[config.mk]
export PLATFORM = asap7
export DESIGN_NAME = oled_power_sequencer_flat
export DESIGN_NICKNAME = d
export VERILOG_FILES = /design/src/rtl/oled_power_sequencer_pkg.sv /design/src/rtl/oled_power_sequencer_if.sv /design/src/rtl/oled_power_sequencer_timer.sv /design/src/rtl/oled_power_sequencer.sv /design/src/flat_wrapper.sv
export SDC_FILE = /design/constraint.sdc
export NUM_CORES = 1
export LEC_CHECK = 0
export ABC_AREA = 0
export BUFFER_PORTS_ARGS = -buffer_cell BUFx2_ASAP7_75t_R
export CORE_ASPECT_RATIO = 1.4
export CORE_MARGIN = 1.2
export CORE_UTILIZATION = 55
export CORNER = BC
export DETAILED_ROUTE_END_ITERATION = 8
export PLACE_DENSITY = 0.77
export SYNTH_ARGS = -nofsm -noshare
export SYNTH_HDL_FRONTEND = slang
export SYNTH_SLANG_ARGS = --single-unit
[constraint.sdc]
# times in ps, capacitances in fF
create_clock -name clk -period 220 [get_ports clk]
set_input_delay 55 -clock clk [delete_from_list [all_inputs] [get_ports clk]]
set_output_delay 55 -clock clk [all_outputs]
set_load 0.5 [all_outputs]
[src/rtl/oled_power_sequencer_pkg.sv]
// Shared state encoding, command ROM and segment bounds for the SSD1306 power sequencer.
// Defining OLED_SEQ_POWERDOWN_EN adds the power-down states and the trailing display-off byte.
package oled_seq_pkg;

  typedef enum logic [3:0] {
    ST_OFF       = 4'd0,
    ST_VDD_WAIT  = 4'd1,
    ST_SEND0     = 4'd2,
    ST_RES_LOW   = 4'd3,
    ST_RES_HIGH  = 4'd4,
    ST_SEND_PUMP = 4'd5,
    ST_VBAT_WAIT = 4'd6,
    ST_SEND_CFG  = 4'd7,
    ST_READY     = 4'd8
`ifdef OLED_SEQ_POWERDOWN_EN
    ,
    ST_PD_SEND   = 4'd9,
    ST_PD_VBAT   = 4'd10
`endif
  } seq_state_t;

  localparam int unsigned IDX_W = 4;
  typedef logic [IDX_W-1:0] cmd_idx_t;

`ifdef OLED_SEQ_POWERDOWN_EN
  localparam int unsigned CMD_ROM_LEN = 13;
  localparam logic [7:0] CMD_ROM [0:CMD_ROM_LEN-1] = '{
    8'hAE, 8'h8D, 8'h14, 8'hD9, 8'hF1, 8'h81, 8'h0F,
    8'hA1, 8'hC8, 8'hDA, 8'h20, 8'hAF, 8'hAE
  };
`else
  localparam int unsigned CMD_ROM_LEN = 12;
  localparam logic [7:0] CMD_ROM [0:CMD_ROM_LEN-1] = '{
    8'hAE, 8'h8D, 8'h14, 8'hD9, 8'hF1, 8'h81, 8'h0F,
    8'hA1, 8'hC8, 8'hDA, 8'h20, 8'hAF
  };
`endif

  localparam cmd_idx_t SEG0_FIRST = 4'd0;
  localparam cmd_idx_t SEG0_LAST  = 4'd0;
  localparam cmd_idx_t PUMP_FIRST = 4'd1;
  localparam cmd_idx_t PUMP_LAST  = 4'd4;
  localparam cmd_idx_t CFG_FIRST  = 4'd5;
  localparam cmd_idx_t CFG_LAST   = 4'd11;
`ifdef OLED_SEQ_POWERDOWN_EN
  localparam cmd_idx_t PD_FIRST   = 4'd12;
  localparam cmd_idx_t PD_LAST    = 4'd12;
`endif

endpackage

[src/rtl/oled_power_sequencer_if.sv]
// Command-byte handshake between the power sequencer and the SPI byte transmitter.
interface oled_power_sequencer_if;
  logic       cmd_valid;
  logic [7:0] cmd_data;
  logic       cmd_ready;
  logic       spi_idle;
  logic       dc;

  modport master (output cmd_valid, cmd_data, dc, input cmd_ready, spi_idle);
  modport slave  (input cmd_valid, cmd_data, dc, output cmd_ready, spi_idle);
endinterface

[src/rtl/oled_power_sequencer_timer.sv]
// Loadable down-counter shared by every rail and reset delay; done while the count is zero.
module oled_seq_timer #(
  parameter int unsigned TW = 32
) (
  input  logic          clk,
  input  logic          rst,
  input  logic          load,
  input  logic [TW-1:0] n,
  output logic          done
);
  logic [TW-1:0] cnt_r;

  // Count down to zero and park there until the next load.
  always_ff @(posedge clk) begin
    if (rst) begin
      cnt_r <= '0;
    end else if (load) begin
      cnt_r <= n;
    end else if (cnt_r != '0) begin
      cnt_r <= cnt_r - TW'(1);
    end else begin
      cnt_r <= cnt_r;
    end
  end

  assign done = (cnt_r == '0);
endmodule

[src/rtl/oled_power_sequencer.sv]
// SSD1306 power-up (and optional power-down) sequencer driving rails, RES# and command bytes.
// Power-down support is enabled by defining OLED_SEQ_POWERDOWN_EN.
module oled_power_sequencer
  import oled_seq_pkg::*;
#(
  parameter int unsigned T_VDD  = 100_000,
  parameter int unsigned T_RES  = 100_000,
  parameter int unsigned T_VBAT = 10_000_000,
  parameter int unsigned TW     = 32
) (
  input  logic                          clk,
  input  logic                          rst,
  input  logic                          start,
  input  logic                          stop,
  output logic                          ready,
  output logic                          busy,
  output logic                          vdd_en_n,
  output logic                          vbat_en_n,
  output logic                          res_n,
  oled_power_sequencer_if.master        cmd
);
  seq_state_t    state_r;
  cmd_idx_t      idx_r;
  cmd_idx_t      seg_last_s;
  logic          cmd_valid_r;
  logic [7:0]    cmd_data_r;
  logic          in_send_s;
  logic          seg_exit_s;
  logic          tmr_load_s;
  logic          tmr_done_s;
  logic [TW-1:0] tmr_n_s;

  assign cmd.cmd_valid = cmd_valid_r;
  assign cmd.cmd_data  = cmd_data_r;
  assign cmd.dc        = 1'b0;

  // Identify the active send segment and its final ROM index.
  always_comb begin
    in_send_s  = 1'b1;
    seg_last_s = SEG0_LAST;
    case (state_r)
      ST_SEND0:     seg_last_s = SEG0_LAST;
      ST_SEND_PUMP: seg_last_s = PUMP_LAST;
      ST_SEND_CFG:  seg_last_s = CFG_LAST;
`ifdef OLED_SEQ_POWERDOWN_EN
      ST_PD_SEND:   seg_last_s = PD_LAST;
`endif
      default: begin
        in_send_s  = 1'b0;
        seg_last_s = SEG0_LAST;
      end
    endcase
  end

  // A segment is finished once its last byte is gone and the transmitter has drained.
  assign seg_exit_s = in_send_s && !cmd_valid_r && cmd.spi_idle;

  // Reload the timer with T-1 on the very edge that enters a wait state.
  always_comb begin
    tmr_load_s = 1'b0;
    tmr_n_s    = '0;
    case (state_r)
      ST_OFF: begin
        tmr_load_s = start;
        tmr_n_s    = TW'(T_VDD - 32'd1);
      end
      ST_SEND0: begin
        tmr_load_s = seg_exit_s;
        tmr_n_s    = TW'(T_RES - 32'd1);
      end
      ST_RES_LOW: begin
        tmr_load_s = tmr_done_s;
        tmr_n_s    = TW'(T_RES - 32'd1);
      end
      ST_SEND_PUMP: begin
        tmr_load_s = seg_exit_s;
        tmr_n_s    = TW'(T_VBAT - 32'd1);
      end
`ifdef OLED_SEQ_POWERDOWN_EN
      ST_PD_SEND: begin
        tmr_load_s = seg_exit_s;
        tmr_n_s    = TW'(T_VBAT - 32'd1);
      end
`endif
      default: begin
        tmr_load_s = 1'b0;
        tmr_n_s    = '0;
      end
    endcase
  end

  oled_seq_timer #(.TW(TW)) u_timer (
    .clk  (clk),
    .rst  (rst),
    .load (tmr_load_s),
    .n    (tmr_n_s),
    .done (tmr_done_s)
  );

`ifdef OLED_SEQ_POWERDOWN_EN
  logic stop_pend_r;
  logic in_powerup_s;
  assign in_powerup_s = (state_r != ST_OFF) && (state_r != ST_READY) &&
                        (state_r != ST_PD_SEND) && (state_r != ST_PD_VBAT);
`else
  logic unused_stop_s;
  assign unused_stop_s = stop;
`endif

  // Sequencer FSM; every pin and handshake output is registered here.
  always_ff @(posedge clk) begin
    if (rst) begin
      state_r     <= ST_OFF;
      idx_r       <= '0;
      cmd_valid_r <= 1'b0;
      cmd_data_r  <= 8'h00;
      ready       <= 1'b0;
      busy        <= 1'b0;
      vdd_en_n    <= 1'b1;
      vbat_en_n   <= 1'b1;
      res_n       <= 1'b1;
`ifdef OLED_SEQ_POWERDOWN_EN
      stop_pend_r <= 1'b0;
`endif
    end else begin
      // Byte stepping: valid stays up and data stays put until the transmitter takes it.
      if (in_send_s && cmd_valid_r && cmd.cmd_ready) begin
        if (idx_r == seg_last_s) begin
          cmd_valid_r <= 1'b0;
        end else begin
          idx_r      <= idx_r + 4'd1;
          cmd_data_r <= CMD_ROM[idx_r + 4'd1];
        end
      end
`ifdef OLED_SEQ_POWERDOWN_EN
      if (stop && in_powerup_s) begin
        stop_pend_r <= 1'b1;
      end
`endif
      case (state_r)
        ST_OFF: begin
          if (start) begin
            state_r  <= ST_VDD_WAIT;
            vdd_en_n <= 1'b0;
            busy     <= 1'b1;
          end
        end
        ST_VDD_WAIT: begin
          if (tmr_done_s) begin
            state_r     <= ST_SEND0;
            idx_r       <= SEG0_FIRST;
            cmd_data_r  <= CMD_ROM[SEG0_FIRST];
            cmd_valid_r <= 1'b1;
          end
        end
        ST_SEND0: begin
          if (seg_exit_s) begin
            state_r <= ST_RES_LOW;
            res_n   <= 1'b0;
          end
        end
        ST_RES_LOW: begin
          if (tmr_done_s) begin
            state_r <= ST_RES_HIGH;
            res_n   <= 1'b1;
          end
        end
        ST_RES_HIGH: begin
          if (tmr_done_s) begin
            state_r     <= ST_SEND_PUMP;
            idx_r       <= PUMP_FIRST;
            cmd_data_r  <= CMD_ROM[PUMP_FIRST];
            cmd_valid_r <= 1'b1;
          end
        end
        ST_SEND_PUMP: begin
          if (seg_exit_s) begin
            state_r   <= ST_VBAT_WAIT;
            vbat_en_n <= 1'b0;
          end
        end
        ST_VBAT_WAIT: begin
          if (tmr_done_s) begin
            state_r     <= ST_SEND_CFG;
            idx_r       <= CFG_FIRST;
            cmd_data_r  <= CMD_ROM[CFG_FIRST];
            cmd_valid_r <= 1'b1;
          end
        end
        ST_SEND_CFG: begin
          if (seg_exit_s) begin
`ifdef OLED_SEQ_POWERDOWN_EN
            // A stop seen during power-up skips READY and heads straight into power-down.
            if (stop_pend_r || stop) begin
              state_r     <= ST_PD_SEND;
              stop_pend_r <= 1'b0;
              idx_r       <= PD_FIRST;
              cmd_data_r  <= CMD_ROM[PD_FIRST];
              cmd_valid_r <= 1'b1;
            end else begin
              state_r <= ST_READY;
              ready   <= 1'b1;
              busy    <= 1'b0;
            end
`else
            state_r <= ST_READY;
            ready   <= 1'b1;
            busy    <= 1'b0;
`endif
          end
        end
`ifdef OLED_SEQ_POWERDOWN_EN
        ST_READY: begin
          if (stop) begin
            state_r     <= ST_PD_SEND;
            ready       <= 1'b0;
            busy        <= 1'b1;
            idx_r       <= PD_FIRST;
            cmd_data_r  <= CMD_ROM[PD_FIRST];
            cmd_valid_r <= 1'b1;
          end
        end
        ST_PD_SEND: begin
          if (seg_exit_s) begin
            state_r   <= ST_PD_VBAT;
            vbat_en_n <= 1'b1;
          end
        end
        ST_PD_VBAT: begin
          if (tmr_done_s) begin
            state_r  <= ST_OFF;
            vdd_en_n <= 1'b1;
            busy     <= 1'b0;
          end
        end
`else
        ST_READY: state_r <= ST_READY;
`endif
        default: begin
          state_r     <= ST_OFF;
          cmd_valid_r <= 1'b0;
          ready       <= 1'b0;
          busy        <= 1'b0;
          vdd_en_n    <= 1'b1;
          vbat_en_n   <= 1'b1;
          res_n       <= 1'b1;
        end
      endcase
    end
  end
endmodule

[src/flat_wrapper.sv]
// flat-port wrapper written by rule: the top's interface ports become plain ports
module oled_power_sequencer_flat import oled_seq_pkg::*;
#(
  parameter int unsigned T_VDD  = 100_000,
  parameter int unsigned T_RES  = 100_000,
  parameter int unsigned T_VBAT = 10_000_000,
  parameter int unsigned TW     = 32
)
  (clk, rst, start, stop, ready, busy, vdd_en_n, vbat_en_n, res_n, cmd_cmd_valid, cmd_cmd_data, cmd_dc, cmd_cmd_ready, cmd_spi_idle);
  oled_power_sequencer_if cmd_i ();
  input  logic clk;
  input  logic rst;
  input  logic start;
  input  logic stop;
  output logic ready;
  output logic busy;
  output logic vdd_en_n;
  output logic vbat_en_n;
  output logic res_n;
  output wire logic [$bits(cmd_i.cmd_valid)-1:0] cmd_cmd_valid;
  output wire logic [$bits(cmd_i.cmd_data)-1:0] cmd_cmd_data;
  output wire logic [$bits(cmd_i.dc)-1:0] cmd_dc;
  input wire logic [$bits(cmd_i.cmd_ready)-1:0] cmd_cmd_ready;
  input wire logic [$bits(cmd_i.spi_idle)-1:0] cmd_spi_idle;
  assign cmd_cmd_valid = cmd_i.cmd_valid;
  assign cmd_cmd_data = cmd_i.cmd_data;
  assign cmd_dc = cmd_i.dc;
  assign cmd_i.cmd_ready = cmd_cmd_ready;
  assign cmd_i.spi_idle = cmd_spi_idle;
  oled_power_sequencer #(.T_VDD(T_VDD), .T_RES(T_RES), .T_VBAT(T_VBAT), .TW(TW)) u_core (.clk(clk), .rst(rst), .start(start), .stop(stop), .ready(ready), .busy(busy), .vdd_en_n(vdd_en_n), .vbat_en_n(vbat_en_n), .res_n(res_n), .cmd(cmd_i));
endmodule
-- Word level (Yosys, flattened, before mapping)
Memories as Yosys holds them, arrays and structs flattened.
Index checks and enable logic that the tools add are counted.
- add/subtract/negate cells: 2
- order comparisons: 1
- eq/ne operators: 17
- mux-type cells: 43
- bitwise gates (word level): 6
- reduce and logical (&&, ||, !) cells: 25
- operator list (cell ; number):
    2-to-1 mux 32 bit ; 2
    2-to-1 mux 8 bit ; 7
    2-to-1 mux 4 bit ; 13
    case mux 24 bit (2 select lines) ; 1
    case mux 4 bit (9 select lines) ; 1
    logical NOT 32 bit ; 1
    nonzero test 32 bit ; 1
    subtractor 32 x 1 -> 32 bit (second input constant) ; 1
    case mux 8 bit (3 select lines) ; 1
    OR reduction 8 bit ; 3
    equality test 4 x 3 -> 1 bit (second input constant) ; 4
    OR reduction 7 bit ; 2
    case mux 4 bit (3 select lines) ; 1
    inequality test 2 bit (second input constant) ; 5
    2-to-1 mux 1 bit ; 9
    case mux 1 bit (3 select lines) ; 3
    OR reduction 3 bit ; 3
    equality test 4 x 2 -> 1 bit (second input constant) ; 2
    case mux 1 bit (2 select lines) ; 4
    case mux 4 bit (2 select lines) ; 1
    AND reduction 8 bit ; 1
    inequality test 2 x 1 -> 1 bit (second input constant) ; 3
    AND reduction 2 bit ; 3
    AND reduction 3 bit ; 2
    other kinds (13) ; 20
- register bits after elaboration: 54
- bits in read-only memories: 128
- bits of input ports: 6
- output and inout port bits: 15
- logic and storage cells: 105
- memories kept: 1
- memory list (name ; words ; bits a word ; rd ports ; clocked after memory_dff ; wr ports ; RTL line ; RTL):
    (no name shown) ; 16 ; 8 ; 1 ; 0 ; 0 ; oled_power_sequencer.sv:132 ; cmd_data_r <= CMD_ROM[idx_r + 4'd1];

-- Logic depth before layout (Yosys ltp)
Gate-level depths: netlist (run 1).
- depth after elaboration: 9
- mapped depth: 9
- depth with buffers taken out: 7

-- Modules after synthesis
A second synthesis (run 1) with hierarchy kept.
- cell total of the unflattened synthesis: 376
- area, all modules: 48.974 um^2
- modules (own cells, without submodules) (module ; instances ; cells an instance ; area each (um^2) ; sequential area each (um^2)):
    oled_seq_timer ; 1 ; 172 ; 25.734 ; 9.331
    oled_power_sequencer ; 1 ; 204 ; 23.241 ; 6.415

-- Worst setup path before layout (run 1)
OpenSTA, ideal clock, no wires.
- path kind: reg-to-reg
- start: reg u_core.u_timer.cnt_r[1]
- end: reg u_core.u_timer.cnt_r[30]
- setup time: 14.9 ps
- arrival time: 233.6 ps
- data required time: 205.1 ps
- path slack: -28.5 ps
- cell stages (with the launch flop): 9
- path buffers: 1
- clock period less this slack: 248.5 ps
- cell sequence: DFFHQNx1 AND4x2 AND4x2 BUFx6f AND4x2 AND5x2 AND3x1 XNOR2x1 AND2x4
- longest elaborated chain between the ends: 3
- elaborated cells on any way between the ends: 7
- those cells by class: add/sub (1); mux (3); reduce/logical (3)
- RTL lines (element ; RTL line ; RTL):
    start, declared ; oled_power_sequencer_timer.sv:11 ; logic [TW-1:0] cnt_r;
    start signal, assigned ; oled_power_sequencer_timer.sv:18 ; cnt_r <= n;
    start signal, assigned ; oled_power_sequencer_timer.sv:20 ; cnt_r <= cnt_r - TW'(1);
    start signal, assigned ; oled_power_sequencer_timer.sv:22 ; cnt_r <= cnt_r;
    subtractor 32 x 1 -> 32 bit or logical NOT 32 bit (tied branches) ; oled_power_sequencer_timer.sv:20, oled_power_sequencer_timer.sv:26 ;
    2-to-1 mux 32 bit or case mux 1 bit (3 select lines) (tied branches) ; oled_power_sequencer_timer.sv:19, oled_power_sequencer.sv:62 ;
    2-to-1 mux 32 bit or nonzero test 2 bit (tied branches) ; n/a ;
Several ways; a longest one is shown, not always the timed one. The select of a mux whose other input is x is not followed.
A chain may end at the register's enable or synchronous reset.

-- Worst setup path after layout (run 1)
- start: reg u_core.u_timer.cnt_r[18]
- end: reg u_core.u_timer.cnt_r[30]
The elaborated chain is that of the path after synthesis.

==> impl_results.md, run 1 <==
* DRT antenna net count at 0
* Max Clk Rate at 4390 MHz
* Antenna cells at 0
* Vias per cell at 6.69
* Worst Clk Skew at 4.49 ps
* Die Span Y at 13.3 um
* Final cell utilization of the core at 0.714
* Hold Startpoint: rst
* Drt wl/cell at 1.70 um
* Post-synth top area share at 0.337
* Overflow after GRT at 0
* Seq pwr share at 0.296
* Hold-fix buffers at CTS at 0
* Gr usage total at 0.0834
* Fin Hold WS at 37.6 ps
* Dpl hpwl at 687 um
* WL M4 at 46 um
* Clock Power Share at 0.082
* Worst-Skew Late Latency at 43 ps
* Syn Area/Cell at 0.125 um2
* I/O Pins at 21
* Non-filler cells in the finished layout at 532
* RSZ-0062 raised after global routing: true
* Min-Delay Path Depth at 3
* Placed cells at 515
* WL M3 at 522 um
* Pre-antenna DRT Iters at 4
* Final Hold Viols at 0
* Max_cap viols at 0
* FF-to-FF End: u_core.u_timer.cnt_r[30]$_SDFFE_PP0P_
* Largest cells by area after synthesis: DFFHQNx1, XNOR2x2, AND2x2, OA21x2, AND3x1
* Worst setup SP type: flip-flop
* Vias in the first global route at 3404
* Clk pin slew, worst setup/hold paths at 33 ps
* #FFs+latches synth at 54
* Ys Warns at 1
* Worst Path Arrival at 264 ps
* Type of the worst min-delay path: in2reg
* Pre-CTS setup slack at -15.4 ps
* Initial Util at 0.575
* DRC viols at 0
* Critical path class: reg2reg
* Num CTS Buffers at 5
* Core Area at 81.3 um2
* Cell taking the most area after synthesis: DFFHQNx1
* Fraction of layout cells with a size suffix above 1 at 0.480
* Net switching power at 0.671 mW
* Worst VDD drop at 8890 uV
* Static Leak at 44.5 nW
* CTS tree: done
* Pint at 1.20 mW
* Count of input and output buffers at 18
* Setup violations, final at 3
* Largest net degree at the start of global routing at 28
* Crit-path cells: AND4x1, AND5x1, AND4x2, AND5x2, AND3x1, XNOR2x1, AND2x4
* FF-to-FF path depth at 7
* Gp weighted congestion at 0.558
* Reg2Reg Launch Point: u_core.u_timer.cnt_r[18]$_SDFFE_PP0P_
* Number of placement rows at 39
* Hold worst-path end: u_core.idx_r[0]$_SDFF_PP0_
* Num Clock Sinks at 54
* Cell Area, Synth at 46.8 um2
* Share of synthesized registers carrying an async set or reset at 0
* Seq/Total Area, Yosys at 0.337
* Max incr delay on CP at 44 ps
* Status: finished with violations
* Flop2flop setup slack at -8 ps
* Maximum fanout along the worst path at 4
* Iter 0 DRT Violations at 89
* Final period util at 1.04
* Layout Nets at 461
* Ys flop type: DFFHQNx1
* H-tree depth at 2
* Layout area overhead at 24.1%
* Comb pwr share at 0.622
* PD cells at 32200 nW/um2
* DR vias at 3561
* Post-synth net total at 381
* Worst slew pin tran at 42.4 ps
* Die width at 10.2 um
* Fin crit period at 228 ps
* Root Driver: BUFx2
* Syn Inst Count at 375
* Post-synthesis cell type count at 34
* Worst endpoint required time at 256 ps
* M2 WL at 320 um
* Net Sw Frac at 0.359
* Slew headroom at 0.868
* Violated checks: setup timing
* Max Slew Vio Count at 0
* Critical Path Sink Type: flip-flop
* Final WL at 907 um
* Pwr Total at 1.87 mW
* CP max-delay cell: DFFHQNx1
* Max clock buf depth at 2
* Total die area at 136 um2
* Final worst slack at -8.05 ps
* First-pass GRT wire length at 1.49 mm
* Layout filler cell count at 444
per-stage QoR:
stage | setup TNS [ps] | cell area (um2)
final | -14.0 | 58.0
after global routing | -46.3 | 58.0
after CTS | -92.4 | 57.6
after detailed placement | -237 | 55.1
after global placement | -224 | 55.1
after floorplan | -93.2 | 47.0
worst max path at each step:
stage,start,to,slack [ps],cells past startpoint
after floorplan,u_core.u_timer.cnt_r[1]$_SDFFE_PP0P_,u_core.u_timer.cnt_r[30]$_SDFFE_PP0P_,-22,8
after global placement,u_core.u_timer.cnt_r[2]$_SDFFE_PP0P_,u_core.u_timer.cnt_r[25]$_SDFFE_PP0P_,-15,7
final,u_core.u_timer.cnt_r[18]$_SDFFE_PP0P_,u_core.u_timer.cnt_r[30]$_SDFFE_PP0P_,-8,7
after global routing,u_core.u_timer.cnt_r[2]$_SDFFE_PP0P_,u_core.u_timer.cnt_r[30]$_SDFFE_PP0P_,-13,7
after detailed placement,u_core.u_timer.cnt_r[2]$_SDFFE_PP0P_,u_core.u_timer.cnt_r[30]$_SDFFE_PP0P_,-15,7
after CTS,u_core.u_timer.cnt_r[2]$_SDFFE_PP0P_,u_core.u_timer.cnt_r[30]$_SDFFE_PP0P_,-14,7
cells in the final DEF, fill, tap and decap left out, types with 4 or more instances in the layout:
cell type,netlist,routed
BUFx3,0,60
DFFHQNx1,54,54
INVx1,32,32
AND2x2,37,31
OA21x2,30,30
AO21x1,29,28
AND3x1,33,26
BUFx2,16,23
XNOR2x2,21,21
AND4x1,19,19
NAND2x1,19,16
OR3x1,14,14
BUFx6f,2,12
AOI21x1,11,11
NOR2x1,11,10
OA211x2,8,8
AND2x4,1,7
AND3x4,0,6
AND4x2,4,4
AND5x1,4,4
OAI21x1,4,4
AO32x1,4,4
layer usage:
metal  up-vias  share of wire  global-route usage
M2        1931           0.35               0.166
M3         140           0.58               0.196
M7           -              0                   0
M4          26          0.051              0.0165
M1        1464              -                   -
M5           0          0.021              0.0197
M6           0              0                   0
critical path: cells and delay by family, from the launching register on:
family        cells  cell delay (ps)
xor+xnor          1               17
flops             1               44
simple gates      6              158
Yosys cell counts, types with 8 or more instances:
cell	n
DFFHQNx1	54
BUFx2	16
OR3x1	14
OA211x2	8
AO21x1	29
AND2x2	37
AND4x1	19
NOR2x1	11
XNOR2x2	21
AOI21x1	11
AND3x1	33
OA21x2	30
INVx1	32
NAND2x1	19
cell families (layout without fill, tap and decap cells):
kind of cell	after synthesis	after routing	share of synthesized area
other	1	1	0.000935
AO/OA/AOI/OAI	91	91	0.204
AND/OR/NAND/NOR	155	155	0.316
buffers and inverters	50	129	0.0611
flip-flops	54	54	0.337
adder cells (fa/ha/maj)	1	1	0.00280
XOR/XNOR	23	23	0.0792
power by group through the flow:
stage / clock [mW] / sequential [mW] / combinational (mW)
after floorplan: 0 / 0.582 / 0.768
after global placement: 0 / 0.568 / 1.03
after detailed placement: 0 / 0.569 / 1.04
after CTS: 0.156 / 0.554 / 1.15
after global routing: 0.163 / 0.557 / 1.20
final: 0.154 / 0.553 / 1.16
registers in the layout (all words and copies together), names as in the netlist:
signal	flops
u_core.vdd_en_n	1
u_core.vbat_en_n	1
u_core.ready	1
u_core.busy	1
u_core.cmd.cmd_data	8
u_core.idx_r	4
u_core.u_timer.cnt_r	32
u_core.res_n	1
u_core.cmd.cmd_valid	1
u_core.state_r	4
area by class of cell:
class / count / area (um2) / area share
Tie cell: 1 / 0.0437 / 0.000754
Timing Repair Buffer: 91 / 8.43 / 0.145
Sequential cell: 54 / 15.7 / 0.271
Tap cell: 78 / 2.27 / 0.0392
Clock buffer: 6 / 0.481 / 0.00829
Inverter: 32 / 1.40 / 0.0241
Multi-Input combinational cell: 270 / 29.7 / 0.511
repair_timing:
action / CTS / global route
gates resized for setup: 20 / 6
pin swaps: 20 / 12
setup buffers: 8 / 6
endpoints found under the setup margin: 33 / 40
(Power assumes the default switching activity.)
==> run 2, diff against run 1 <==
CORE_ASPECT_RATIO = default   (was 1.4)
GPL_TIMING_DRIVEN = 0   (was default)
==> impl_results.md, run 2 (synthesis results as in run 1) <==
* Status: finished with violations (unchanged)
* Violated checks: setup timing (unchanged)
* Antenna cells at 0 (unchanged)
* Max clock buf depth at 2 (unchanged)
* Vias per cell at 7.10 (was 6.69)
* Largest net degree at the start of global routing at 16 (was 28)
* Worst Clk Skew at 5.15 ps (was 4.49 ps)
* Type of the worst min-delay path: in2reg (unchanged)
* DR vias at 3612 (was 3561)
* Overflow after GRT at 0 (unchanged)
* Root Driver: BUFx2 (unchanged)
* Layout area overhead at 19.7% (was 24.1%)
* Max incr delay on CP at 46 ps (was 44 ps)
* Reg2Reg Launch Point: u_core.u_timer.cnt_r[1]$_SDFFE_PP0P_ (was u_core.u_timer.cnt_r[18]$_SDFFE_PP0P_)
* Worst slew pin tran at 66.8 ps (was 42.4 ps)
* H-tree depth at 2 (unchanged)
* Initial Util at 0.572 (was 0.575)
* Layout Nets at 448 (was 461)
* Clk pin slew, worst setup/hold paths at 38 ps (was 33 ps)
* Maximum fanout along the worst path at 5 (was 4)
* Iter 0 DRT Violations at 70 (was 89)
* Placed cells at 458 (was 515)
* FF-to-FF path depth at 8 (was 7)
* Hold worst-path end: u_core.idx_r[2]$_SDFF_PP0_ (was u_core.idx_r[0]$_SDFF_PP0_)
* Count of input and output buffers at 17 (was 18)
* Worst-Skew Late Latency at 45 ps (was 43 ps)
* Drt wl/cell at 1.82 um (was 1.70 um)
* Worst Path Arrival at 276 ps (was 264 ps)
* FF-to-FF End: u_core.u_timer.cnt_r[30]$_SDFFE_PP0P_ (unchanged)
* Fin crit period at 240 ps (was 228 ps)
* Max Clk Rate at 4160 MHz (was 4390 MHz)
* DRT antenna net count at 0 (unchanged)
* Net switching power at 0.652 mW (was 0.671 mW)
* Cell mode on critical path: AND4x2
* Most used cells in the layout excluding fill and tap cells: DFFHQNx1, BUFx3, AND2x2 (was BUFx3, DFFHQNx1, INVx1)
* Net Sw Frac at 0.361 (was 0.359)
* Static Leak at 42.5 nW (was 44.5 nW)
* Commonest non-fill, non-tap cell in the layout: DFFHQNx1 (was BUFx3)
* Max Slew Vio Count at 0 (unchanged)
* Pre-antenna DRT Iters at 3 (was 4)
* Die width at 11.6 um (was 10.2 um)
* Min-Delay Path Depth at 2 (was 3)
* Final worst slack at -20.2 ps (was -8.05 ps)
* Worst VDD drop at 10200 uV (was 8890 uV)
* Flop2flop setup slack at -20 ps (was -8 ps)
* Total die area at 135 um2 (was 136 um2)
* Max FFs per register at 32 (unchanged)
* Vias in the first global route at 3223 (was 3404)
* Critical path class: reg2reg (unchanged)
* PD cells at 32200 nW/um2 (about the same)
* DRC viols at 0 (unchanged)
* I/O Pins at 21 (unchanged)
* Worst setup SP type: flip-flop (unchanged)
* Setup violations, final at 18 (was 3)
* Fin Hold WS at 28.9 ps (was 37.6 ps)
* Slew headroom at 0.791 (was 0.868)
* Max_cap viols at 0 (unchanged)
* Hold Startpoint: rst (unchanged)
* Gr usage total at 0.0810 (was 0.0834)
* First-pass GRT wire length at 1.47 mm (was 1.49 mm)
* Clock Power Share at 0.103 (was 0.082)
* Pre-CTS setup slack at -37.8 ps (was -15.4 ps)
* Reg with most FFs: u_core.u_timer.cnt_r (unchanged)
* Die Span Y at 11.6 um (was 13.3 um)
* RSZ-0062 raised after global routing: true (unchanged)
* Final WL at 925 um (was 907 um)
* Critical Path Sink Type: flip-flop (unchanged)
* Seq pwr share at 0.316 (was 0.296)
* Crit path launch: u_core.u_timer.cnt_r[1]$_SDFFE_PP0P_ (was u_core.u_timer.cnt_r[18]$_SDFFE_PP0P_)
* Num CTS Buffers at 5 (unchanged)
* Final period util at 1.09 (was 1.04)
* Final Hold Viols at 0 (unchanged)
* Crit-path cells: AND4x2, AND4x2, BUFx6f, AND4x2, AND5x2, AND3x1, XNOR2x1, AND2x4 (was AND4x1, AND5x1, AND4x2, AND5x2, AND3x1, XNOR2x1, AND2x4)
* Gp weighted congestion at 0.533 (was 0.558)
* Pint at 1.15 mW (was 1.20 mW)
* CTS tree: done (unchanged)
* Core Area at 81.8 um2 (was 81.3 um2)
* Fraction of layout cells with a size suffix above 1 at 0.485 (was 0.480)
* CP max-delay cell: DFFHQNx1 (unchanged)
* Dpl hpwl at 619 um (was 687 um)
* Non-filler cells in the finished layout at 509 (was 532)
* Number of placement rows at 33 (was 39)
* Comb pwr share at 0.581 (was 0.622)
* Num Clock Sinks at 54 (unchanged)
* Worst endpoint required time at 256 ps (about the same)
==> run 2: changes by cell type in the layout (fill, tap and decap cells not counted), sizes merged <==
cell  before  now
BUF       97   86
==> run 2: per-stage QoR <==
stage	cell area, um2	setup TNS (ps)	util	total power [mW]
2_1_floorplan	47.0	-93.2	-	1.35
3_3_place_gp	50.2	-454	0.614	1.43
3_5_place_dp	50.2	-505	0.614	1.43
4_1_cts	53.5	-74.6	0.653	1.70
5_1_grt	56.0	-231	0.685	1.86
6_report	56.0	-132	0.685	1.81
==> run 2: worst max-delay path by stage <==
stage	endpoint	slack (ps)	cells past startpoint
after global placement	u_core.u_timer.cnt_r[18]$_SDFFE_PP0P_	-35	8
after detailed placement	u_core.u_timer.cnt_r[18]$_SDFFE_PP0P_	-38	8
final	u_core.u_timer.cnt_r[30]$_SDFFE_PP0P_	-20	8
after global routing	u_core.u_timer.cnt_r[30]$_SDFFE_PP0P_	-23	8
after CTS	u_core.u_timer.cnt_r[30]$_SDFFE_PP0P_	-19	8
after floorplan	u_core.u_timer.cnt_r[30]$_SDFFE_PP0P_	-22	8
==> run 2: worst max-delay path: cells and delay by family (launching register included) <==
| kind | cells | cell delay [ps] |
|---|---|---|
| XOR/XNOR | 1 | 17 |
| buffers and inverters | 1 | 15 |
| flip-flops | 1 | 46 |
| AND/OR/NAND/NOR | 6 | 152 |
==> run 2: area by class of cell <==
type                            count  area [um2]
Buffer                             18        1.75
Clock buffer                        8       0.714
Fill cell                         418        25.8
Inverter                           32        1.47
Multi-Input combinational cell    270        29.0
Sequential cell                    54        15.8
Tap cell                           66        1.92
Tie cell                            1      0.0437
Timing Repair Buffer               60        5.29
==> run 2: timing repair <==
item	in CTS	in global routing
gates cloned	1	0
pin swaps	9	16
hold buffers	0	0
hold endpoints to repair	0	0
resized for setup	14	20
endpoints found under the setup margin	41	37
setup buffers	22	20
==> run 2: power groups by stage <==
stage	logic [mW]	registers, mW	clock network (mW)
final	1.05	0.571	0.185
after global routing	1.09	0.576	0.193
after detailed placement	0.841	0.590	0
after CTS	0.946	0.569	0.185
after floorplan	0.768	0.582	0
after global placement	0.835	0.590	0
==> run 2: layer usage <==
| metal | GRT usage | routed length, um | up-vias |
|---|---|---|---|
| M2 | 0.187 | 376 | 1972 |
| M3 | 0.168 | 468 | 179 |
| M7 | 0 | 0 | - |
| M5 | 0.0173 | 15 | 0 |
| M1 | - | - | 1442 |
| M6 | 0 | 0 | 0 |
| M4 | 0.0197 | 64 | 19 |
